## src/rtl/hazard_ctrl_if.sv

```systemverilog
// hazard_ctrl_if -- decode-side hazard bus between the ID stage and hazard_ctrl.
//
// Parameter: CNT_W  width of the stall counter (must match the controller).
// Signals (master = decode stage / driver, slave = hazard_ctrl):
//   id_valid, id_rs, id_rt, id_use_rs, id_use_rt, id_dst, id_wr, id_is_load,
//   redirect, clr_stats                      : master -> slave
//   stall, flush, fwd_a, fwd_b, stall_cnt    : slave  -> master
interface hazard_ctrl_if #(
  parameter int CNT_W = 16
);
  logic             id_valid;
  logic [4:0]       id_rs;
  logic [4:0]       id_rt;
  logic             id_use_rs;
  logic             id_use_rt;
  logic [4:0]       id_dst;
  logic             id_wr;
  logic             id_is_load;
  logic             redirect;
  logic             clr_stats;
  logic             stall;
  logic             flush;
  logic [2:0]       fwd_a;
  logic [2:0]       fwd_b;
  logic [CNT_W-1:0] stall_cnt;

  modport master (
    output id_valid, id_rs, id_rt, id_use_rs, id_use_rt, id_dst, id_wr,
           id_is_load, redirect, clr_stats,
    input  stall, flush, fwd_a, fwd_b, stall_cnt
  );

  modport slave (
    input  id_valid, id_rs, id_rt, id_use_rs, id_use_rt, id_dst, id_wr,
           id_is_load, redirect, clr_stats,
    output stall, flush, fwd_a, fwd_b, stall_cnt
  );
endinterface

```

## src/rtl/hazard_ctrl.sv

```systemverilog
// hazard_ctrl -- scoreboard-based hazard controller beside the decode stage.
//
// Tracks every in-flight register write in a DEPTH-entry destination
// scoreboard (entry 1 = EX ... entry DEPTH = WB) and derives per-operand
// forwarding selects, load-use stalls, redirect flushes and a saturating
// stall-cycle counter.
//
// Parameters:
//   DEPTH    stages after decode holding an unwritten result (1..4)
//   LOAD_LAT load data forwardable only from stage index > LOAD_LAT
//   CNT_W    stall counter width
// Ports:
//   clk  core clock, rst synchronous active-high reset
//   bus  hazard_ctrl_if.slave (decode inputs, stall/flush/fwd/stall_cnt out)
// Build option:
//   HAZARD_FWD_EN  defined   -> forwarding enabled, only load-use stalls
//                  undefined -> no forwarding, any in-flight match stalls
module hazard_ctrl #(
  parameter int DEPTH    = 2,
  parameter int LOAD_LAT = 1,
  parameter int CNT_W    = 16
) (
  input  logic         clk,
  input  logic         rst,
  hazard_ctrl_if.slave bus
);

`ifdef HAZARD_FWD_EN
  localparam bit FWD_EN = 1'b1;
`else
  localparam bit FWD_EN = 1'b0;
`endif

  // Scoreboard entries, index 1 = youngest (EX).
  logic       v_q   [1:DEPTH];
  logic [4:0] dst_q [1:DEPTH];
  logic       ld_q  [1:DEPTH];
  logic       v_d   [1:DEPTH];
  logic [4:0] dst_d [1:DEPTH];
  logic       ld_d  [1:DEPTH];

  logic [CNT_W-1:0] stall_cnt_q;
  logic [CNT_W-1:0] stall_cnt_d;

  logic       stall_c;
  logic       enter_c;
  logic [4:0] src   [2];
  logic       use_s [2];

  assign src[0]   = bus.id_rs;
  assign src[1]   = bus.id_rt;
  assign use_s[0] = bus.id_use_rs;
  assign use_s[1] = bus.id_use_rt;

  // Per-operand lookup: the youngest matching writer wins, so the search
  // runs oldest-to-youngest and the last hit overwrites earlier ones.
  for (genvar gi = 0; gi < 2; gi++) begin : g_op
    logic       found;
    logic       ld_early;
    logic [2:0] hit;
    logic       hz;
    logic [2:0] fwd;

    always_comb begin
      found    = 1'b0;
      ld_early = 1'b0;
      hit      = 3'd0;
      for (int k = DEPTH; k >= 1; k--) begin
        if (v_q[k] && dst_q[k] == src[gi]) begin
          found    = 1'b1;
          hit      = 3'(k);
          ld_early = ld_q[k] && (k <= LOAD_LAT);
        end
      end
      // $0 is never looked up, and unused operands never match.
      if (!use_s[gi] || src[gi] == 5'd0) begin
        found = 1'b0;
      end
      // Without forwarding every match is a hazard; with it only a load
      // whose data is not yet available stalls.
      hz  = found && (!FWD_EN || ld_early);
      fwd = (FWD_EN && found && !ld_early) ? hit : 3'd0;
    end
  end

  assign stall_c = bus.id_valid && !bus.redirect && (g_op[0].hz || g_op[1].hz);
  // A stalled or flushed ID instruction enters as a bubble.
  assign enter_c = bus.id_valid && bus.id_wr && (bus.id_dst != 5'd0) &&
                   !stall_c && !bus.redirect;

  always_comb begin
    for (int k = 1; k <= DEPTH; k++) begin
      if (k == 1) begin
        v_d[k]   = enter_c;
        dst_d[k] = enter_c ? bus.id_dst : 5'd0;
        ld_d[k]  = enter_c && bus.id_is_load;
      end else begin
        v_d[k]   = v_q[k-1];
        dst_d[k] = dst_q[k-1];
        ld_d[k]  = ld_q[k-1];
      end
    end
  end

  // Clear beats increment; the count sticks at all-ones.
  always_comb begin
    stall_cnt_d = stall_cnt_q;
    if (bus.clr_stats) begin
      stall_cnt_d = '0;
    end else if (stall_c && stall_cnt_q != '1) begin
      stall_cnt_d = stall_cnt_q + 1'b1;
    end
  end

  always_ff @(posedge clk) begin
    if (rst) begin
      for (int k = 1; k <= DEPTH; k++) begin
        v_q[k]   <= 1'b0;
        dst_q[k] <= 5'd0;
        ld_q[k]  <= 1'b0;
      end
      stall_cnt_q <= '0;
    end else begin
      for (int k = 1; k <= DEPTH; k++) begin
        v_q[k]   <= v_d[k];
        dst_q[k] <= dst_d[k];
        ld_q[k]  <= ld_d[k];
      end
      stall_cnt_q <= stall_cnt_d;
    end
  end

  assign bus.stall     = stall_c;
  assign bus.flush     = bus.redirect;
  assign bus.fwd_a     = g_op[0].fwd;
  assign bus.fwd_b     = g_op[1].fwd;
  assign bus.stall_cnt = stall_cnt_q;

endmodule

```

## src/flat_wrapper.sv

```systemverilog
// flat-port wrapper written by rule: the top's interface ports become plain ports
module hazard_ctrl_flat 
#(
  parameter int DEPTH    = 2,
  parameter int LOAD_LAT = 1,
  parameter int CNT_W    = 16
)
  (clk, rst, bus_id_valid, bus_id_rs, bus_id_rt, bus_id_use_rs, bus_id_use_rt, bus_id_dst, bus_id_wr, bus_id_is_load, bus_redirect, bus_clr_stats, bus_stall, bus_flush, bus_fwd_a, bus_fwd_b, bus_stall_cnt);
  hazard_ctrl_if #(.CNT_W(CNT_W)) bus_i ();
  input  logic clk;
  input  logic rst;
  input wire logic [$bits(bus_i.id_valid)-1:0] bus_id_valid;
  input wire logic [$bits(bus_i.id_rs)-1:0] bus_id_rs;
  input wire logic [$bits(bus_i.id_rt)-1:0] bus_id_rt;
  input wire logic [$bits(bus_i.id_use_rs)-1:0] bus_id_use_rs;
  input wire logic [$bits(bus_i.id_use_rt)-1:0] bus_id_use_rt;
  input wire logic [$bits(bus_i.id_dst)-1:0] bus_id_dst;
  input wire logic [$bits(bus_i.id_wr)-1:0] bus_id_wr;
  input wire logic [$bits(bus_i.id_is_load)-1:0] bus_id_is_load;
  input wire logic [$bits(bus_i.redirect)-1:0] bus_redirect;
  input wire logic [$bits(bus_i.clr_stats)-1:0] bus_clr_stats;
  output wire logic [$bits(bus_i.stall)-1:0] bus_stall;
  output wire logic [$bits(bus_i.flush)-1:0] bus_flush;
  output wire logic [$bits(bus_i.fwd_a)-1:0] bus_fwd_a;
  output wire logic [$bits(bus_i.fwd_b)-1:0] bus_fwd_b;
  output wire logic [$bits(bus_i.stall_cnt)-1:0] bus_stall_cnt;
  assign bus_i.id_valid = bus_id_valid;
  assign bus_i.id_rs = bus_id_rs;
  assign bus_i.id_rt = bus_id_rt;
  assign bus_i.id_use_rs = bus_id_use_rs;
  assign bus_i.id_use_rt = bus_id_use_rt;
  assign bus_i.id_dst = bus_id_dst;
  assign bus_i.id_wr = bus_id_wr;
  assign bus_i.id_is_load = bus_id_is_load;
  assign bus_i.redirect = bus_redirect;
  assign bus_i.clr_stats = bus_clr_stats;
  assign bus_stall = bus_i.stall;
  assign bus_flush = bus_i.flush;
  assign bus_fwd_a = bus_i.fwd_a;
  assign bus_fwd_b = bus_i.fwd_b;
  assign bus_stall_cnt = bus_i.stall_cnt;
  hazard_ctrl #(.DEPTH(DEPTH), .LOAD_LAT(LOAD_LAT), .CNT_W(CNT_W)) u_core (.clk(clk), .rst(rst), .bus(bus_i));
endmodule
```

## config.mk

```make
export PLATFORM = asap7
export DESIGN_NAME = hazard_ctrl_flat
export DESIGN_NICKNAME = d
export VERILOG_FILES = /design/src/rtl/hazard_ctrl_if.sv /design/src/rtl/hazard_ctrl.sv /design/src/flat_wrapper.sv
export SDC_FILE = /design/constraint.sdc
export NUM_CORES = 1
export LEC_CHECK = 0
export BUFFER_PORTS_ARGS = -buffer_cell BUFx2_ASAP7_75t_R
export CORE_UTILIZATION = 54
export CORNER = WC
export CTS_CLUSTER_DIAMETER = 20
export DETAILED_ROUTE_END_ITERATION = 6
export GPL_TIMING_DRIVEN = 1
export PLACE_DENSITY = 0.82
export SLEW_MARGIN = 25
export SYNTH_ARGS = -nofsm -noshare
export SYNTH_HDL_FRONTEND = slang
export SYNTH_SLANG_ARGS = --single-unit
export TNS_END_PERCENT = 20
```

## constraint.sdc

```tcl
# times in ps, capacitances in fF
create_clock -name clk -period 679 [get_ports clk]
set_input_delay 0 -clock clk [delete_from_list [all_inputs] [get_ports clk]]
set_output_delay 0 -clock clk [all_outputs]
set_load 3 [all_outputs]
```

==> results by group, run 1 <==
Run status
  • Status: complete, no violations

Floorplan
  • Die X: between 8 and 9 um
  • I/O Pins: between 40 and 50
  • Core outline area: approximately 43 um^2
  • Die area: about 74 um^2
  • # rows: 24
  • Die height: 8.631 um
  • Initial Util: 55.64%

Critical path
  • Worst R2R Path Depth: 7
  • Crit Reg-Reg Endpoint: u_core.bus.stall_cnt[14]
  • RR Startpoint: u_core.bus.stall_cnt[2]
  • Worst Setup End Kind: register
  • CP Launch Type: register
  • CP max FO: 15
  • CP arrival: between 500 and 600 ps
  • Critical Path RT: about 730 ps
  • Worst-path cell chain: OR5x2, OR4x1, NAND3x1, AO21x2, AND2x4, OR4x1, AND3x1
  • Crit Path Class: register to register
  • R2R Setup Slk: about 170 ps
  • CP dominant cell by count: OR4x1
  • Slowest stage delay, CP: 113 ps
  • Worst path slowest cell: DFFHQNx1

Layout
  • Nets@finish: about 260
  • ANT cells: 0
  • Layout Utilization: 67.14%
  • Commonest non-fill, non-tap cells in the layout: BUFx2, DFFHQNx1, INVx1
  • Commonest non-fill, non-tap cell in the layout: BUFx2
  • Non-filler instance count after layout: around 290
  • Fraction of layout cells with a size suffix above 1: 52.10%
  • Synthesis-to-finish area growth: 20.69%

Route
  • 1st-pass router iterations: 4
  • Post-Route WL: 405 um
  • M4 WL post-DR: about 32 um
  • Total number of vias: around 1600
  • Vias per inst: 5.731
  • M2 WL: roughly 140 um
  • Wire per inst: around 1.4 um
  • DRC violations left: 0
  • Routed Antenna Nets: 0
  • Iter 0 DRT Violations: 24
  • Routed wl M3: a little over 200 um

Synth
  • Post-synth top flop: DFFHQNx1
  • Ys async rst share: 0%
  • Register area share after synthesis: about a third
  • Synth Register Bits: 28
  • Post-Syn Area: 23.75 um^2
  • Yosys cell types: 35
  • Ys Warns: 1
  • Average size of a mapped cell: around 0.13 um^2
  • Syn Inst Count: approximately 180

Placement
  • DP HPWL: about 320 um
  • Pre-CTS setup slack: 172.7 ps
  • Placed cells: ~260
  • Port bufs: 40
  • Gpl congestion: roughly 0.51

Clock network
  • Clk sinks: 28
  • CTS Root Cell: BUFx2
  • CTS tree: done
  • Post-cts sizing count: 0
  • H-tree depth: 1
  • Maximum clock path buffer count: 2
  • Clock insertion delay at the later pin of the skew report: roughly 76 ps
  • Total CTS buffers: 3
  • Worst-path clk slew: around 66 ps

Worst hold path
  • Worst hold endpoint: u_core.bus.stall_cnt[7]
  • Hold Crit Class: primary input to register
  • HP Start: rst
  • Hold depth: 5

GRT
  • Total Routing Usage GR: around 6.9%
  • First-pass GRT wire length: between 600 and 700 um
  • GRT Residual Overflow: 0
  • Largest net degree at the start of global routing: 16
  • Vias in the first global route: 1646

STA
  • Peak Freq: 1948 MHz
  • Final setup violation count: 0
  • Min Tclk post-route: just over 500 ps
  • Fin. Hold Viols: 0
  • Final worst setup slack: ~170 ps
  • Final worst path period share: 75.61%
  • Relative slew slack: 57.15%
  • Max-slew violation count: 0
  • Final setup TNS: 0 ps
  • Unrepaired setup endpoints after global routing: false
  • Least-Margin Pin Slew: around 140 ps
  • Clock skew: 8.192 ps

Job
  • MaxCap Viol Count: 0

Power
  • Pleak: roughly 0.36 uW
  • Power Dens Cells: roughly 2200 nW/um^2
  • VDD IR-drop max: about 0.00059 V
-- worst max-delay path by stage --
stage	end	depth (start not counted)	slack [ps]	startpoint
2_1_floorplan	u_core.bus.stall_cnt[3]	8	183	u_core.bus.stall_cnt[2]
3_3_place_gp	u_core.bus.stall_cnt[0]	7	175	u_core.bus.stall_cnt[2]
5_1_grt	u_core.bus.stall_cnt[14]	7	154	u_core.bus.stall_cnt[2]
3_5_place_dp	u_core.bus.stall_cnt[0]	7	173	u_core.bus.stall_cnt[2]
4_1_cts	u_core.bus.stall_cnt[14]	7	164	u_core.bus.stall_cnt[2]
6_report	u_core.bus.stall_cnt[14]	7	166	u_core.bus.stall_cnt[2]
-- state kept, by name, indices dropped and copies added, names as in the netlist --
signal	flops
u_core.dst_q	10
u_core.v_q	2
u_core.bus.stall_cnt	16
-- cells in the mapped netlist (2+ instances only) --
cell	instances	share of area [%]
NOR2x1	9	3.3
OR4x2	3	1.5
OR2x2	2	0.74
XOR2x2	2	1.4
OA211x2	4	2.0
XNOR2x2	19	13
AND3x1	6	2.2
AO21x2	4	1.7
AOI211x1	2	1.5
OR3x1	12	4.4
OR2x4	2	0.98
OR4x1	6	2.6
NAND2x1	4	1.5
AOI21x1	2	0.98
NAND3x1	2	1.4
DFFHQNx1	28	34
BUFx2	10	3.1
BUFx6f	4	2.5
OAI21x1	6	2.9
INVx1	21	3.9
OA21x2	5	2.1
AND2x2	11	4.1
AO21x1	5	1.8
-- per-stage QoR --
step | power (uW) | cell area, um^2 | hold slack, ps
2_1_floorplan | 46.12 | 23.97 | 10.93
3_3_place_gp | 48.18 | 26.62 | 38.66
3_5_place_dp | 48.24 | 26.62 | 38.78
4_1_cts | 62.54 | 28.59 | 2.756
5_1_grt | 64.10 | 28.66 | 6.174
6_report | 62.43 | 28.66 | 8.870
-- routing by layer --
metal  GRT usage (%)  part of all wire [%]  up-vias
M1                 -                     -      703
M2             12.07                    35      828
M3             14.93                    51       76
M4             2.831                   7.9       32
M5             3.649                   6.2        0
M6                 0                     0        0
M7                 0                     0        -
-- worst max-delay path: cells and delay by family (launching register included) --
family / cells / cell delay [ps]
simple gates: 6 / 339
compound gates: 1 / 41
flops: 1 / 113
-- what timing repair did --
action                                 4_1_cts  5_1_grt
setup buffers                                0        0
hold buffers                                24        1
endpoints found under the hold margin       19        1
-- power by group --
group / total [uW] / internal, uW / switching (uW) / leakage, uW
combinational: 9.43 / 5.28 / 3.87 / 0.285
sequential: 38.9 / 38.5 / 0.285 / 0.0705
clock: 14.1 / 3.60 / 10.5 / 0.00283
-- cell type report --
cell class | count | area, um^2
tie | 6 | 0.2624
timing repair buffer | 65 | 4.739
fill | 234 | 14.03
tap | 48 | 1.400
sequential | 28 | 8.165
multi-input combinational | 114 | 12.90
clock buffer | 3 | 0.2187
inverter | 22 | 0.9769
-- logic make-up after synthesis --
family / synth area share, %
and+or+nand+nor: 25.84
DFF: 34.38
buffers and inverters: 11.11
AOI/OAI and AO/OA: 14.30
other: 0.1842
xor gates and xnor gates: 14.18
No activity file was read; power rests on OpenSTA's default activity.
==> inputs of run 2 (changes only) <==
- CORE_UTILIZATION: 54 -> 48
- PLACE_DENSITY: 0.82 -> 0.77
- clock period: 679 -> 430 ps (I/O delays scaled with it)
==> run 2 against run 1 <==
The flow now finishes with violations (setup timing). Clock power is 91% higher. Global-route usage is 0.79 points higher. Flip-flop and latch count stayed put. Critical path depth stayed put. Total power is 67% higher. Core utilization is 0.20 points higher. Register-to-register slack worse by 210 ps. Critical endpoint is now bus_stall.
==> results by group, run 2 (synthesized netlist as in run 1, its figures left out) <==
Layout
  • Filler Cells Inserted: about 260
  • Nets@finish: 297
  • Commonest non-fill, non-tap cells in the layout: BUFx2, DFFHQNx1, INVx1
  • Layout Utilization: between 60 and 70%
  • Commonest non-fill, non-tap cell in the layout: BUFx2
  • Non-filler instance count after layout: approximately 320
  • Finished Cell Area: roughly 32 um^2
  • Max reg flops: 16
  • Fraction of layout cells with a size suffix above 1: 58.82%
  • ANT cells: 0
  • Synthesis-to-finish area growth: 33.33%

Critical path
  • Worst Setup End Kind: primary output
  • CP Launch Type: register
  • Crit Path Class: register to primary output
  • Crit Reg-Reg Endpoint: u_core.bus.stall_cnt[5]
  • CP arrival: 483 ps
  • RR Startpoint: u_core.dst_q[1][1]
  • CP max FO: 2
  • R2R Setup Slk: -49 ps
  • Worst R2R Path Depth: 9
  • Critical Path RT: 430 ps

Route
  • Routed Antenna Nets: 0
  • DRC violations left: 0
  • Routed wl M3: around 250 um
  • Total number of vias: 1834
  • Iter 0 DRT Violations: 23
  • Vias per inst: 5.696
  • Highest routed layer: M5
  • 1st-pass router iterations: 4
  • M4 WL post-DR: between 40 and 50 um
  • M2 WL: 164 um
  • Wire per inst: roughly 1.5 um
  • Post-Route WL: just under 500 um

Worst hold path
  • HP Start: bus_clr_stats
  • Hold Crit Class: primary input to register
  • Hold depth: 5
  • Worst hold endpoint: u_core.bus.stall_cnt[7]

STA
  • Min Tclk post-route: 483.3 ps
  • Relative slew slack: 55.33%
  • Peak Freq: 2069 MHz
  • Max-slew violation count: 0
  • Fin. Hold Viols: 0
  • Final worst path period share: 112.4%
  • Unrepaired setup endpoints after global routing: true
  • Clock skew: 7.500 ps
  • Final setup violation count: 16
  • Final worst setup slack: -53.34 ps
  • Least-Margin Pin Slew: 142.9 ps

Placement
  • Post-Place Cell Area: between 20 and 30 um^2
  • Gpl congestion: approximately 0.49
  • Placed cells: roughly 290
  • DP HPWL: between 300 and 400 um
  • Port bufs: 40

Floorplan
  • Initial Util: about half
  • I/O Pins: 48
  • # rows: 25
  • Die area: approximately 82 um^2
  • Die height: around 9.0 um
  • Core outline area: ~47 um^2
  • Die X: between 9 and 10 um

Power
  • Tot Pwr: between 100 and 150 uW
  • VDD IR-drop max: ~0.0015 V
  • Pleak: roughly 0.42 uW
  • Power Dens Cells: roughly 3300 nW/um^2

GRT
  • Vias in the first global route: 1837
  • Largest net degree at the start of global routing: 16
  • GRT Residual Overflow: 0
  • Total Routing Usage GR: around 7.7%
  • First-pass GRT wire length: 770 um

Run status
  • Failing checks: setup timing
  • Status: complete, but fails checks

Clock network
  • CTS tree: done
  • Maximum clock path buffer count: 2
  • Total CTS buffers: 3
  • H-tree depth: 1
  • Clk sinks: 28
  • Worst-path clk slew: ~74 ps
  • CTS Root Cell: BUFx2
  • Clock insertion delay at the later pin of the skew report: 78 ps

Job
  • MaxCap Viol Count: 0
-- run 2: worst max-delay path: stages (launching register included) --
cell,delay [ps]
DFFHQNx1,101
XNOR2x2,59
OR4x2,68
OR3x1,51
AO21x1,42
NAND2x1,25
AND2x2,34
BUFx6f,26
-- run 2: how the worst max path moves through the flow --
stage | start | end | slack [ps]
after floorplan | u_core.bus.stall_cnt[2] | u_core.bus.stall_cnt[3] | -57
final | u_core.dst_q[2][1] | bus_stall | -53
after CTS | u_core.dst_q[1][1] | bus_stall | -61
after global placement | u_core.dst_q[2][4] | u_core.bus.stall_cnt[0] | -32
after global routing | u_core.dst_q[2][1] | bus_stall | -67
after detailed placement | u_core.dst_q[2][4] | u_core.bus.stall_cnt[0] | -36
-- run 2: cell type report --
cell class / count / area (um^2) / share of cell area, %
repair buffers: 97 / 7.203 / 22.74
flip-flops and latches: 28 / 8.165 / 25.78
multi-input cells: 115 / 13.27 / 41.90
tie cells: 6 / 0.2624 / 0.8287
well taps: 50 / 1.458 / 4.604
clock buffers: 4 / 0.3353 / 1.059
inverters: 22 / 0.9769 / 3.085
-- run 2: metal layers --
metal / vias to the layer above / GRT usage [%]
M2: 940 / 14.45
M1: 771 / -
M3: 96 / 16.69
M5: 0 / 3.326
M4: 27 / 2.760
M6: 0 / 0
M7: - / 0
-- run 2: report_power, final --
part	internal (uW)	switching [uW]	total, uW
Sequential	60.8	0.293	61.2
Clock	8.97	18.0	27.0
Combinational	8.88	6.77	16.0
Total	78.7	25.1	104
-- run 2: metrics by stage --
stage / worst slack (ps) / setup TNS, ps / hold WS [ps]
3_3_place_gp: -31.70 / -291.8 / 38.72
6_report: -53.34 / -639.6 / 0.7719
3_5_place_dp: -35.96 / -345.7 / 38.75
4_1_cts: -60.90 / -723.6 / 3.143
2_1_floorplan: -56.84 / -577.9 / 10.93
5_1_grt: -66.60 / -801.5 / 2.971
-- run 2: what timing repair did --
item	in CTS	in global routing
endpoints found under the hold margin	19	0
setup endpoints to repair	16	17
pin swaps	12	15
gates resized for setup	5	3
setup buffers	3	2
cloned	1	0
hold buffers	25	0
